===== config.mk =====
export PLATFORM = asap7
export DESIGN_NAME = spi_write_master
export DESIGN_NICKNAME = d
export VERILOG_FILES = /design/src/rtl/spi_pkg.sv /design/src/rtl/spi_tick_gen.sv /design/src/rtl/spi_write_master.sv
export SDC_FILE = /design/constraint.sdc
export NUM_CORES = 1
export LEC_CHECK = 0
export BUFFER_PORTS_ARGS = -buffer_cell BUFx2_ASAP7_75t_R
export CAP_MARGIN = 10
export CORE_ASPECT_RATIO = 2
export CORE_UTILIZATION = 55
export CORNER = TC
export DETAILED_ROUTE_END_ITERATION = 10
export PLACE_DENSITY = 0.8
export REMOVE_ABC_BUFFERS = 1
export SLEW_MARGIN = 40
export SYNTH_ARGS = -nofsm -noshare
export SYNTH_HDL_FRONTEND = slang
export SYNTH_SLANG_ARGS = --single-unit

===== constraint.sdc =====
# times in ps, capacitances in fF
create_clock -name clk -period 643 [get_ports clk]
set_input_delay 96.45 -clock clk [delete_from_list [all_inputs] [get_ports clk]]
set_output_delay 96.45 -clock clk [all_outputs]
set_load 0.5 [all_outputs]

===== src/rtl/spi_pkg.sv =====
// Shared definitions for the SPI write master and the downstream SPI receiver.
package spi_pkg;

  localparam int unsigned FRAME_BITS = 64;
  localparam int unsigned CMD_W      = 8;
  localparam int unsigned ADDR_W     = 24;
  localparam int unsigned DATA_W     = 32;

  localparam logic [CMD_W-1:0] CMD_WRITE = 8'hA4;

  typedef enum logic [2:0] {
    IDLE,
    LEAD,
    HIGH,
    LOW,
    TRAIL,
    GAP
  } spi_state_e;

  typedef struct packed {
    logic [CMD_W-1:0]  cmd;
    logic [ADDR_W-1:0] addr;
    logic [DATA_W-1:0] data;
  } spi_frame_t;

endpackage


===== src/rtl/spi_tick_gen.sv =====
// Half-period tick: a CLK_DIV down-counter that pulses tick_c once per CLK_DIV clk cycles.
module spi_tick_gen #(
  parameter int unsigned CLK_DIV = 4
) (
  input  logic clk,
  input  logic rst_n,
  input  logic restart,
  output logic tick_c
);

  localparam int unsigned CNT_W = 8;
  localparam logic [CNT_W-1:0] RELOAD = CNT_W'(CLK_DIV - 1);
  localparam logic [CNT_W-1:0] ONE    = CNT_W'(1);

  logic [CNT_W-1:0] cnt;

  assign tick_c = (cnt == '0);

  // Restart aligns the first tick to exactly CLK_DIV cycles after frame acceptance.
  always_ff @(posedge clk or negedge rst_n) begin
    if (!rst_n) begin
      cnt <= '0;
    end else if (restart || tick_c) begin
      cnt <= RELOAD;
    end else begin
      cnt <= cnt - ONE;
    end
  end

endmodule


===== src/rtl/spi_write_master.sv =====
// SPI mode-0 write master: shifts a 64-bit {cmd, addr, data} frame out MSB first.
module spi_write_master
  import spi_pkg::*;
#(
  parameter int unsigned CLK_DIV    = 4,
  parameter int unsigned GAP_HALVES = 2
) (
  input  logic              clk,
  input  logic              rst_n,
  input  logic              start,
  input  logic [CMD_W-1:0]  cmd,
  input  logic [ADDR_W-1:0] addr,
  input  logic [DATA_W-1:0] data,
  output logic              ready,
  output logic              done,
  output logic              sck,
  output logic              cs,
  output logic              copi
);

  localparam int unsigned BIT_W    = $clog2(FRAME_BITS);
  localparam int unsigned GAP_W    = 12;
  localparam int unsigned GAP_CYC  = GAP_HALVES * CLK_DIV;
  // cs-high time includes the IDLE cycle in which ready is shown, so GAP is one cycle shorter.
  localparam int unsigned GAP_LAST = (GAP_CYC > 2) ? (GAP_CYC - 2) : 0;

  localparam logic [BIT_W-1:0] LAST_BIT = BIT_W'(FRAME_BITS - 1);
  localparam logic [BIT_W-1:0] BIT_ONE  = BIT_W'(1);
  localparam logic [GAP_W-1:0] GAP_END  = GAP_W'(GAP_LAST);
  localparam logic [GAP_W-1:0] GAP_ONE  = GAP_W'(1);

  spi_state_e            state, state_d;
  logic [FRAME_BITS-1:0] shreg, shreg_d;
  logic [BIT_W-1:0]      bit_cnt, bit_cnt_d;
  logic [GAP_W-1:0]      gap_cnt, gap_cnt_d;
  logic                  sck_d, cs_d, copi_d, done_d, ready_d;
  logic                  tick_c;
  logic                  accept_c;
  spi_frame_t            frame_c;

  assign frame_c  = '{cmd: cmd, addr: addr, data: data};
  assign accept_c = (state == IDLE) && ready && start;

  spi_tick_gen #(
    .CLK_DIV (CLK_DIV)
  ) u_tick (
    .clk     (clk),
    .rst_n   (rst_n),
    .restart (accept_c),
    .tick_c  (tick_c)
  );

  always_ff @(posedge clk or negedge rst_n) begin
    if (!rst_n) begin
      state   <= IDLE;
      shreg   <= '0;
      bit_cnt <= '0;
      gap_cnt <= '0;
      sck     <= 1'b0;
      cs      <= 1'b1;
      copi    <= 1'b0;
      done    <= 1'b0;
      ready   <= 1'b0;
    end else begin
      state   <= state_d;
      shreg   <= shreg_d;
      bit_cnt <= bit_cnt_d;
      gap_cnt <= gap_cnt_d;
      sck     <= sck_d;
      cs      <= cs_d;
      copi    <= copi_d;
      done    <= done_d;
      ready   <= ready_d;
    end
  end

  // Next-state and next-output logic; every pin is the flop of its *_d value.
  always_comb begin
    state_d   = state;
    shreg_d   = shreg;
    bit_cnt_d = bit_cnt;
    gap_cnt_d = gap_cnt;
    sck_d     = sck;
    cs_d      = cs;
    copi_d    = copi;
    done_d    = 1'b0;

    unique case (state)
      IDLE: begin
        if (accept_c) begin
          shreg_d   = frame_c;
          cs_d      = 1'b0;
          copi_d    = frame_c.cmd[CMD_W-1];
          bit_cnt_d = '0;
          state_d   = LEAD;
        end
      end
      LEAD, LOW: begin
        if (tick_c) begin
          sck_d   = 1'b1;
          state_d = HIGH;
        end
      end
      HIGH: begin
        if (tick_c) begin
          sck_d = 1'b0;
          if (bit_cnt == LAST_BIT) begin
            state_d = TRAIL;
          end else begin
            shreg_d   = shreg << 1;
            copi_d    = shreg[FRAME_BITS-2];
            bit_cnt_d = bit_cnt + BIT_ONE;
            state_d   = LOW;
          end
        end
      end
      TRAIL: begin
        if (tick_c) begin
          cs_d      = 1'b1;
          copi_d    = 1'b0;
          done_d    = 1'b1;
          gap_cnt_d = '0;
          state_d   = GAP;
        end
      end
      GAP: begin
        if (gap_cnt == GAP_END) begin
          state_d = IDLE;
        end else begin
          gap_cnt_d = gap_cnt + GAP_ONE;
        end
      end
      default: state_d = IDLE;
    endcase

    ready_d = (state_d == IDLE);
  end

endmodule

== Word-level counts from Yosys, hierarchy flattened ==
Cells that the tools add are included.
Operators by class
  reduce and logical (&&, ||, !) cells: 17
  mux-type cells: 30
  add/sub/neg operators: 3
  eq/ne operators: 13
Operator list (number)
  $mux 63: 3
  $pmux 63 s2: 1
  $mux 12: 2
  $pmux 12 s2: 1
  $mux 3: 6
  $mux 6: 3
  $pmux 3 s5: 1
  $add 12x1->12 const B: 1
  $eq 12x3->1 const B: 1
  $pmux 6 s2: 1
  $reduce_and 3->1: 3
  $logic_not 8->1: 1
  $mux 1: 8
  $mux 8: 1
  $ne 2x1->1 const B: 4
  $reduce_bool 2->1: 4
  $sub 8x1->8 const B: 1
  $add 6x1->6 const B: 1
  $eq 3x2->1 const B: 2
  $eq 3x3->1 const B: 2
  $eq 6x6->1 const B: 1
  $logic_not 3->1: 2
  $reduce_and 5->1: 1
  $ne 2x2->1 const B: 2
  8 further kinds: 10
Storage, ports and cells
  logic and storage cells: 73
  output and inout port bits: 5
  register bits: 97
  input bits: 67

== Logic depth before layout (Yosys ltp) ==
Gate-level depths: netlist (run 1).
  depth in word-level cells: 6
  gate-level depth with buffers: 8
  depth with buffers taken out: 5

== Hierarchy ==
Synthesis (run 1) repeated with hierarchy kept, for this count alone.
Unflattened totals
  cells, all modules: 464
  area total of the unflattened synthesis: 73.512 µm²
Modules (own cells, without submodules)
  spi_write_master: instances 1, area each 67.607 µm², cells an instance 429
  spi_tick_gen: instances 1, area each 5.905 µm², cells an instance 35

== Worst setup path after synthesis (run 1) ==
Ideal clock, no wire load.
  path type: register -> register
  from: register bit_cnt[0]
  to: register shreg[53]
  slack: 341.2 ps
  stages on the path, launching flop included: 7
  clock period less this slack: 301.8 ps
  path buffers: 1
  arrival time: 276.0 ps
  cells stage by stage: DFFASRHQNx1 -> OR4x2 -> OR3x1 -> AO31x2 -> BUFx2 -> OA211x2 -> AOI21x1
Between the ends
  longest elaborated chain between the ends: 3
RTL lines
  from (decl): line spi_write_master.sv:34  | logic [BIT_W-1:0] bit_cnt, bit_cnt_d;
  from (signal assigned): line spi_write_master.sv:67  | bit_cnt <= bit_cnt_d;
  $eq 6x6->1: line spi_write_master.sv:107  | if (bit_cnt == LAST_BIT) begin
  $ne 2x2->1 (no source line)
  $reduce_and 4->1 (no source line)
  to (signal assigned): line spi_write_master.sv:66  | shreg <= shreg_d;
  to (decl): line spi_write_master.sv:33  | logic [FRAME_BITS-1:0] shreg, shreg_d;
No other way between the ends.
A chain may end at the register's enable or synchronous reset.

== Worst setup path in the final report (run 1) ==
  from: register u_tick.cnt[0]
  to: register bit_cnt[4]
Between the ends
  longest elaborated chain between the ends: 3
RTL lines
  from (decl): line spi_tick_gen.sv:15  | logic [CNT_W-1:0] cnt;
  from (signal assigned): line spi_tick_gen.sv:26  | cnt <= cnt - ONE;
  $logic_not 8->1: line spi_tick_gen.sv:17  | assign tick_c = (cnt == '0);
  $ne 2x1->1 (no source line)
  $reduce_and 4->1 (no source line)
No other way between the ends.

==> results of run 1 <==
[cell families after synthesis]
kind of cell / after synthesis / share of synthesized area
xor+xnor: 7 / 0.0155
flops: 97 / 0.508
other cells: 1 / 0.000604
simple gates: 135 / 0.170
compound gates: 162 / 0.259
buf+inv: 54 / 0.0475
[worst min-delay path by stage]
stage / endpoint / slack, ps
after floorplan: u_tick.cnt[7] / 53
after CTS: shreg[29] / 43
after global placement: u_tick.cnt[7] / 55
after global routing: shreg[0] / 40
after detailed placement: shreg[21] / 57
final: u_tick.cnt[7] / 40
[worst reg2reg max path: cells and delay by family, from the launching register on]
family	cells	stage delay (ps)
simple gates	3	189
compound gates	2	114
flops	1	79
[power groups by stage]
stage          clock [uW]  combinational (uW)  sequential [uW]
2_1_floorplan           0                7.96              139
3_3_place_gp            0                19.8              139
3_5_place_dp            0                19.9              139
4_1_cts               101                19.9              135
5_1_grt               105                21.4              134
6_report             99.3                20.0              135
[layout make-up]
class                   count  area [sq um]
fillers                   702          42.2
flip-flops and latches     97          36.8
multi-input cells         304          32.2
repair buffers             78          6.79
tie cells                  97          4.24
well taps                 118          3.44
clock buffers              11          1.20
inverters                  21         0.919
clock inverters             5         0.467
[cell usage in the layout, fill, tap and decap left out, drive strengths merged]
| master | count |
|---|---|
| OA211 | 66 |
| AND3 | 15 |
| OA21 | 7 |
| DFFASRHQN | 97 |
| NOR2 | 5 |
| XNOR2 | 3 |
| OR5 | 3 |
| AO21 | 11 |
| NAND2 | 70 |
| AO31 | 1 |
| INV | 26 |
| AO32 | 4 |
| NOR3 | 1 |
| OA31 | 1 |
| AOI21 | 64 |
| XOR2 | 4 |
| AND4 | 7 |
| OR3 | 13 |
| AND5 | 1 |
| OR4 | 4 |
| OAI21 | 6 |
| OR2 | 4 |
| BUF | 89 |
| AOI211 | 1 |
| AND2 | 11 |
| AO221 | 1 |
| TIEHI | 97 |
| NAND3 | 1 |
[synth_stat cells, drive strengths merged]
master | number | area, sq um
AND2 | 11 | 0.962
AND3 | 15 | 1.31
AND4 | 7 | 0.758
AND5 | 1 | 0.117
AO21 | 11 | 0.962
AO221 | 1 | 0.146
AO31 | 1 | 0.233
AO32 | 4 | 0.467
AOI21 | 64 | 7.46
AOI211 | 1 | 0.175
BUF | 33 | 2.52
DFFASRHQN | 97 | 36.8
INV | 21 | 0.919
NAND2 | 70 | 6.12
NAND3 | 1 | 0.160
NOR2 | 5 | 0.437
NOR3 | 1 | 0.160
OA21 | 7 | 0.714
OA211 | 66 | 7.70
OA31 | 1 | 0.219
OAI21 | 6 | 0.700
OR2 | 4 | 0.350
OR3 | 13 | 1.14
OR4 | 4 | 0.423
OR5 | 3 | 0.350
TIEHI | 1 | 0.0437
XNOR2 | 3 | 0.481
XOR2 | 4 | 0.642
[registers in the layout (all words and copies together) (netlist names)]
register	cells
bit_cnt	6
copi	1
cs	1
done	1
gap_cnt	12
ready	1
sck	1
shreg	63
state	3
u_tick.cnt	8
[layer usage]
metal,vias to the layer above,share of wire,global-route usage
M7,-,0,0
M6,0,0,0
M5,0,0.047,0.0332
M4,55,0.090,0.0240
M3,314,0.55,0.196
M2,2811,0.31,0.174
M1,1828,-,-
[stage by stage]
step | util | setup WS, ps | setup TNS [ps]
floorplan | - | -221 | -11360
global placement | 0.649 | 248 | 0
detailed placement | 0.649 | 245 | 0
CTS | 0.662 | 255 | 0
global route | 0.671 | 239 | 0
finish | 0.671 | 245 | 0
==> impl_metrics.json, run 1 <==
{
  "clockBufferDepth": 2,
  "drive_gt1_frac": 0.318,
  "yosysWarnings": 1,
  "grt_pass1_vias": 4796,
  "crit_path_start_kind": "flip-flop",
  "place.gp.congestion": 0.513,
  "port_buffers": 71,
  "cts_root_buffer": "BUFx4",
  "clk_latency_ps": 67,
  "grt-ovfl-total": 0,
  "h-tree-depth": 3,
  "grt_usage": 0.0876,
  "crit_top_cell": "AND4x2",
  "yosysSeqAreaShare": 0.508,
  "wl_m4_microns": 116,
  "via_per_inst": 6.85,
  "peakVddDrop_mv": 1.21,
  "dp_hpwl_microns": 884,
  "final_net_count": 675,
  "crit_buf_inv": 0,
  "finalPower_uw": 254,
  "placedCellCount": 711,
  "fin_crit_ps": 398,
  "design_area_sq_um": 86.0,
  "ys_ff_latch": 97,
  "worstPathCellList": "AND4x2, AND3x1, AO31x2, AND4x2, AO21x1",
  "hold_viol": 0,
  "syn_inst": 456,
  "leakagePower_uw": 0.0705,
  "initial_utilization": 0.565,
  "cts_made_buffers": 9,
  "crit_end": "bit_cnt[4]",
  "avgSynthCellArea_sq_um": 0.159,
  "postPlaceCellArea_sq_um": 83.1,
  "diodes": 0,
  "worst_pin_slew_ps": 188,
  "p_int_uw": 180,
  "worstPathRequired_ps": 692,
  "critPathMaxFanout": 64,
  "grt_max_degree": 127,
  "relSlewSlack": 0.412,
  "slowest_stage": "AO31x2",
  "clk_pin_slew_worst_paths_ps": 29,
  "postCtsHoldBufs": 0,
  "stdcell_count": 731,
  "timing.fmax_mhz": 2510,
  "core_sq_um": 128,
  "clock-sinks": 97,
  "drt_first_iter_violations": 159,
  "p_seq_frac": 0.530,
  "cts_tree": "done",
  "finalSetupViolations": 0,
  "r2r-end": "bit_cnt[4]",
  "slew_violations": 0,
  "yosysUniqueCellTypes": 32,
  "ff2ff_path_depth": 5,
  "crit_family": "simple AND/OR/NAND/NOR gates",
  "die_x_microns": 10.1,
  "powerDensity_nw_per_um2": 2950,
  "path_class": "reg -> reg",
  "hold_path_class": "in -> async",
  "wl_per_cell_microns": 1.76,
  "status": "completed",
  "routed_wl_mm": 1.29,
  "cts_setup_buffers": 0,
  "maxCapViolCount": 0,
  "die_y_microns": 18.2,
  "m3_length_microns": 704,
  "dr.pass1.iters": 4,
  "drt-m2-wl_microns": 405,
  "p_comb_frac": 0.079,
  "netlist_area_sq_um": 72.4,
  "drtAntennaViolNets": 0,
  "vias": 5008,
  "drc": 0,
  "swShare": 0.290,
  "cts_resized": 0,
  "rsz0062_at_grt": "false",
  "grt_first_pass_wirelength_mm": 2.11,
  "crit_path_start": "u_tick.cnt[0]",
  "rrSetupSlack_ps": 245,
  "crit_path_end_kind": "flip-flop",
  "placementRows": 59,
  "holdWs_ps": 40.1,
  "syn2layout_area_growth_pct": 18.7,
  "fin_crit_sh": 0.620,
  "p_sw_uw": 73.6,
  "crit_arrival_ps": 448,
  "critical_path_depth": 5,
  "pwr-share-clk": 0.391,
  "ioPinCount": 72,
  "fin_worst_skew_ps": 5.67,
  "slowest_delay_ps": 96,
  "die_area_sq_um": 184,
  "r2r-start": "u_tick.cnt[0]"
}
No activity file was read; power rests on OpenSTA's default activity.
==> inputs of run 2 (changes only) <==
CORE_UTILIZATION = 53   (was 55)
clock period = 330 ps   (was 643 ps; I/O delays follow)
==> impl_metrics.json, run 2 (synthesis gave the netlist of run 1 again) <==
{
  "status": "complete, but fails checks",
  "failed_checks": "setup timing",
  "rsz0062_at_grt": "false",
  "top_register": "shreg",
  "maxCapViolCount": 0,
  "worstPathCellList": "OR4x2, OR3x1, AO31x2, BUFx10, OA211x2, AOI21x1",
  "fin_crit_ps": 343,
  "wl_per_cell_microns": 1.81,
  "drc": 0,
  "reg_top3": "shreg: 63 flops, gap_cnt: 12 flops, u_tick.cnt: 8 flops",
  "place.gp.congestion": 0.523,
  "cts_made_buffers": 9,
  "cts_tree": "done",
  "r2r-end": "shreg[37]",
  "leakagePower_uw": 0.0729,
  "crit_buf_inv": 1,
  "finalSetupTns_ps": -372,
  "grt_max_degree": 65,
  "largest_register_ffs": 63,
  "cts_root_buffer": "BUFx4",
  "initial_utilization": 0.545,
  "critical_path_depth": 6,
  "vias": 5006,
  "finalPower_uw": 497,
  "hold_path_class": "in -> async",
  "finalSetupViolations": 39,
  "placedCellCount": 733,
  "rrSetupSlack_ps": -13,
  "seqCellArea_sq_um": 36.8,
  "worst_pin_slew_ps": 97.9,
  "layout_common_cells": "DFFASRHQNx1 (97), TIEHIx1 (97), BUFx2 (72), NAND2x1 (70), OA211x2 (66)",
  "timing.fmax_mhz": 2910,
  "p_comb_frac": 0.081,
  "clock-sinks": 97,
  "ioPinCount": 72,
  "crit_path_start_kind": "flip-flop",
  "diodes": 0,
  "p_seq_frac": 0.526,
  "crit_arrival_ps": 390,
  "fin_crit_sh": 1.04,
  "die_x_microns": 10.3,
  "fin_worst_skew_ps": 5.43,
  "peakVddDrop_mv": 2.52,
  "hold_viol": 0,
  "grt_usage": 0.0873,
  "worstPathRequired_ps": 376,
  "clk_pin_slew_worst_paths_ps": 30,
  "multi_input_area_sq_um": 32.2,
  "powerDensity_nw_per_um2": 5680,
  "swShare": 0.299,
  "p_int_uw": 349,
  "slew_violations": 0,
  "grt-ovfl-total": 0,
  "grt_first_pass_wirelength_mm": 2.22,
  "ff2ff_path_depth": 6,
  "dp_slack_ps": 12.7,
  "path_class": "reg -> reg",
  "h-tree-depth": 3,
  "relSlewSlack": 0.694,
  "die_y_microns": 18.5,
  "dr.pass1.iters": 4,
  "slowest_delay_ps": 73,
  "die_area_sq_um": 190,
  "syn2layout_area_growth_pct": 21.0,
  "drive_gt1_frac": 0.339,
  "grt_pass1_vias": 4908,
  "final_net_count": 693,
  "clk_latency_ps": 66,
  "core_sq_um": 133,
  "port_buffers": 71,
  "fill_cells": 720,
  "routed_wl_mm": 1.36,
  "dp_hpwl_microns": 996,
  "slowest_stage": "DFFASRHQNx1",
  "setup_ws_ps": -13.3,
  "cts_setup_buffers": 0,
  "drt_first_iter_violations": 142,
  "p_sw_uw": 149,
  "stdcell_count": 751,
  "r2r-start": "bit_cnt[3]",
  "drtAntennaViolNets": 0,
  "critPathMaxFanout": 64,
  "placementRows": 60,
  "crit_family": "compound AO/OA/AOI/OAI gates",
  "crit_path_end_kind": "flip-flop",
  "pwr-share-clk": 0.393,
  "holdWs_ps": 2.88,
  "via_per_inst": 6.67,
  "clockBufferDepth": 2
}
run 2: power groups by stage:
stage | Clock, uW | Combinational, uW | Sequential, uW
final | 196 | 40.1 | 262
after global routing | 207 | 42.5 | 262
after CTS | 198 | 39.9 | 262
after detailed placement | 0 | 39.2 | 271
after global placement | 0 | 39.0 | 271
after floorplan | 0 | 15.5 | 271
run 2: per-layer routing:
layer,wire [microns],GRT usage,up-vias
M1,-,-,1864
M4,88,0.0181,60
M2,432,0.174,2800
M6,0,0,0
M3,780,0.200,282
M7,0,0,-
M5,59,0.0317,0
run 2: area by class of cell:
| class | instances | area share |
|---|---|---|
| clock buffers | 10 | 0.0125 |
| tie cells | 97 | 0.0484 |
| multi-input cells | 304 | 0.367 |
| repair buffers | 96 | 0.0925 |
| inverters | 21 | 0.0105 |
| well taps | 120 | 0.0399 |
| flip-flops and latches | 97 | 0.420 |
| clock inverters | 6 | 0.00915 |
run 2: timing repair:
action,in CTS,in global routing
endpoints found under the hold margin,29,0
gates resized for setup,0,1
endpoints found under the setup margin,0,1
hold buffers,2,0
run 2: worst max-delay path by stage:
stage | end | slack (ps) | from
floorplan | ready | -534 | state[2]
global placement | bit_cnt[4] | 17 | u_tick.cnt[2]
detailed placement | bit_cnt[4] | 13 | u_tick.cnt[2]
CTS | bit_cnt[4] | 5 | u_tick.cnt[2]
global route | shreg[37] | 5 | bit_cnt[3]
finish | shreg[37] | -13 | bit_cnt[3]
run 2: worst reg2reg max path: cells and delay by family, from the launching register on:
family,cells,stage delay (ps)
buffers and inverters,1,27
AOI/OAI and AO/OA,3,125
and+or+nand+nor,2,100
DFF,1,73
run 2: through the flow:
| step | utilization | cell area, sq um |
|---|---|---|
| 6_report | 0.659 | 87.6 |
| 5_1_grt | 0.659 | 87.6 |
| 4_1_cts | 0.659 | 87.6 |
| 3_5_place_dp | 0.644 | 85.6 |
| 3_3_place_gp | 0.644 | 85.6 |
| 2_1_floorplan | - | 74.1 |
==> inputs of run 3 (changes only) <==
PLACE_DENSITY = unset   (was 0.8)
PLACE_DENSITY_LB_ADDON = 0.05   (was unset)
==> impl_metrics.json, run 3 (synthesis gave the netlist of run 1 again) <==
{
  "slowest_delay_ps": 74,
  "slew_violations": 0,
  "final_net_count": 696,
  "worst_pin_slew_ps": 139,
  "cts_setup_buffers": 0,
  "m3_length_microns": 741,
  "wl_per_cell_microns": 1.77,
  "drive_gt1_frac": 0.342,
  "layout_common_cells": "DFFASRHQNx1 (97), TIEHIx1 (97), BUFx2 (72), NAND2x1 (70), OA211x2 (66)",
  "grt_usage": 0.0865,
  "vias": 5024,
  "dr.pass1.iters": 4,
  "rsz0062_at_grt": "false",
  "place.gp.congestion": 0.533,
  "swShare": 0.284,
  "die_x_microns": 10.3,
  "cts_made_buffers": 9,
  "grt_pass1_vias": 4990,
  "p_comb_frac": 0.081,
  "relSlewSlack": 0.564,
  "final_util": 0.658,
  "drt_first_iter_violations": 195,
  "fin_crit_sh": 0.984,
  "cts_root_buffer": "BUFx4",
  "hold_viol": 0,
  "clk_latency_ps": 66,
  "r2r-start": "bit_cnt[3]",
  "port_buffers": 71,
  "drt-m2-wl_microns": 436,
  "clk_pin_slew_worst_paths_ps": 29,
  "grt_first_pass_wirelength_mm": 2.21,
  "crit_family": "simple AND/OR/NAND/NOR gates",
  "h-tree-depth": 3,
  "drtAntennaViolNets": 0,
  "crit_path_start_kind": "flip-flop",
  "drc": 0,
  "pwr-share-clk": 0.394,
  "hold_path_class": "in -> async",
  "wl_m4_microns": 95,
  "crit_path_end_kind": "flip-flop",
  "fin_worst_skew_ps": 5.19,
  "crit_arrival_ps": 370,
  "path_class": "reg -> reg",
  "grt-ovfl-total": 0,
  "die_y_microns": 18.5,
  "maxCapViolCount": 0,
  "initial_utilization": 0.545,
  "timing.fmax_mhz": 3080,
  "ioPinCount": 72,
  "finalPower_uw": 499,
  "dp_slack_ps": 12.1,
  "status": "completed",
  "postPlaceCellArea_sq_um": 85.6,
  "reg_top3": "shreg: 63 flops, gap_cnt: 12 flops, u_tick.cnt: 8 flops",
  "die_area_sq_um": 190,
  "top_register": "shreg",
  "diodes": 0,
  "crit_buf_inv": 1,
  "p_int_uw": 357,
  "worstPathRequired_ps": 375,
  "design_area_sq_um": 87.5,
  "slowest_stage": "DFFASRHQNx1",
  "cts_tree": "done",
  "routed_wl_mm": 1.34,
  "largest_register_ffs": 63,
  "worstPathCellList": "OR4x2, OR3x1, AO31x2, BUFx10, OA211x2, AOI21x1",
  "r2r-end": "shreg[60]",
  "critPathMaxFanout": 64,
  "fin_crit_ps": 325,
  "clock-sinks": 97,
  "peakVddDrop_mv": 2.52,
  "via_per_inst": 6.66,
  "p_sw_uw": 142,
  "grt_max_degree": 65,
  "powerDensity_nw_per_um2": 5700,
  "ff2ff_path_depth": 6,
  "dp_hpwl_microns": 976,
  "clockBufferDepth": 2,
  "finalSetupViolations": 0,
  "setup_ws_ps": 5.13,
  "core_sq_um": 133,
  "syn2layout_area_growth_pct": 20.8,
  "p_seq_frac": 0.525,
  "leakagePower_uw": 0.0727,
  "placementRows": 60,
  "rrSetupSlack_ps": 5
}
## run 3: area by class of cell
| class | count | area, sq um |
|---|---|---|
| fillers | 765 | 45.5 |
| flip-flops and latches | 97 | 36.8 |
| multi-input cells | 304 | 32.2 |
| repair buffers | 99 | 8.14 |
| tie cells | 97 | 4.24 |
| well taps | 120 | 3.50 |
| clock buffers | 11 | 1.27 |
| inverters | 21 | 0.919 |
| clock inverters | 5 | 0.467 |
## run 3: per-layer routing
metal / GRT usage / part of all wire / vias to the layer above
M7: 0 / 0 / -
M6: 0 / 0 / 0
M4: 0.0162 / 0.071 / 51
M1: - / - / 1870
M2: 0.177 / 0.33 / 2822
M3: 0.193 / 0.55 / 281
M5: 0.0353 / 0.047 / 0
## run 3: power by group through the flow
| stage | Combinational [uW] | Sequential [uW] | Clock (uW) |
|---|---|---|---|
| final | 40.3 | 262 | 196 |
| after global routing | 42.9 | 262 | 211 |
| after CTS | 39.9 | 262 | 201 |
| after detailed placement | 39.5 | 271 | 0 |
| after global placement | 39.5 | 271 | 0 |
| after floorplan | 15.5 | 271 | 0 |
## run 3: worst max-delay path by stage
stage | slack, ps | end | cells past startpoint | start
floorplan | -534 | ready | 5 | state[2]
global placement | 15 | shreg[58] | 6 | bit_cnt[3]
detailed placement | 12 | shreg[37] | 6 | bit_cnt[3]
CTS | 8 | bit_cnt[4] | 6 | u_tick.cnt[2]
global route | 5 | shreg[37] | 7 | state[0]
finish | 5 | shreg[60] | 6 | bit_cnt[3]
## run 3: what timing repair did
action,CTS,global route
resized for setup,0,2
hold endpoints to repair,20,1
setup endpoints to repair,0,31
hold buffers,1,1
## run 3: per-stage QoR
step / cells / setup TNS (ps) / hold slack, ps
floorplan: 519 / -33583 / 22.8
global route: 754 / 0 / 9.89
detailed placement: 736 / 0 / 55.0
global placement: 736 / 0 / 54.2
finish: 754 / 0 / 5.73
CTS: 753 / 0 / 2.04
## run 3: worst reg2reg max path, stage delays in order, from the launching register on
cell	delay, ps
DFFASRHQNx1	74
OR4x2	57
OR3x1	42
AO31x2	25
BUFx10	32
OA211x2	62
AOI21x1	14
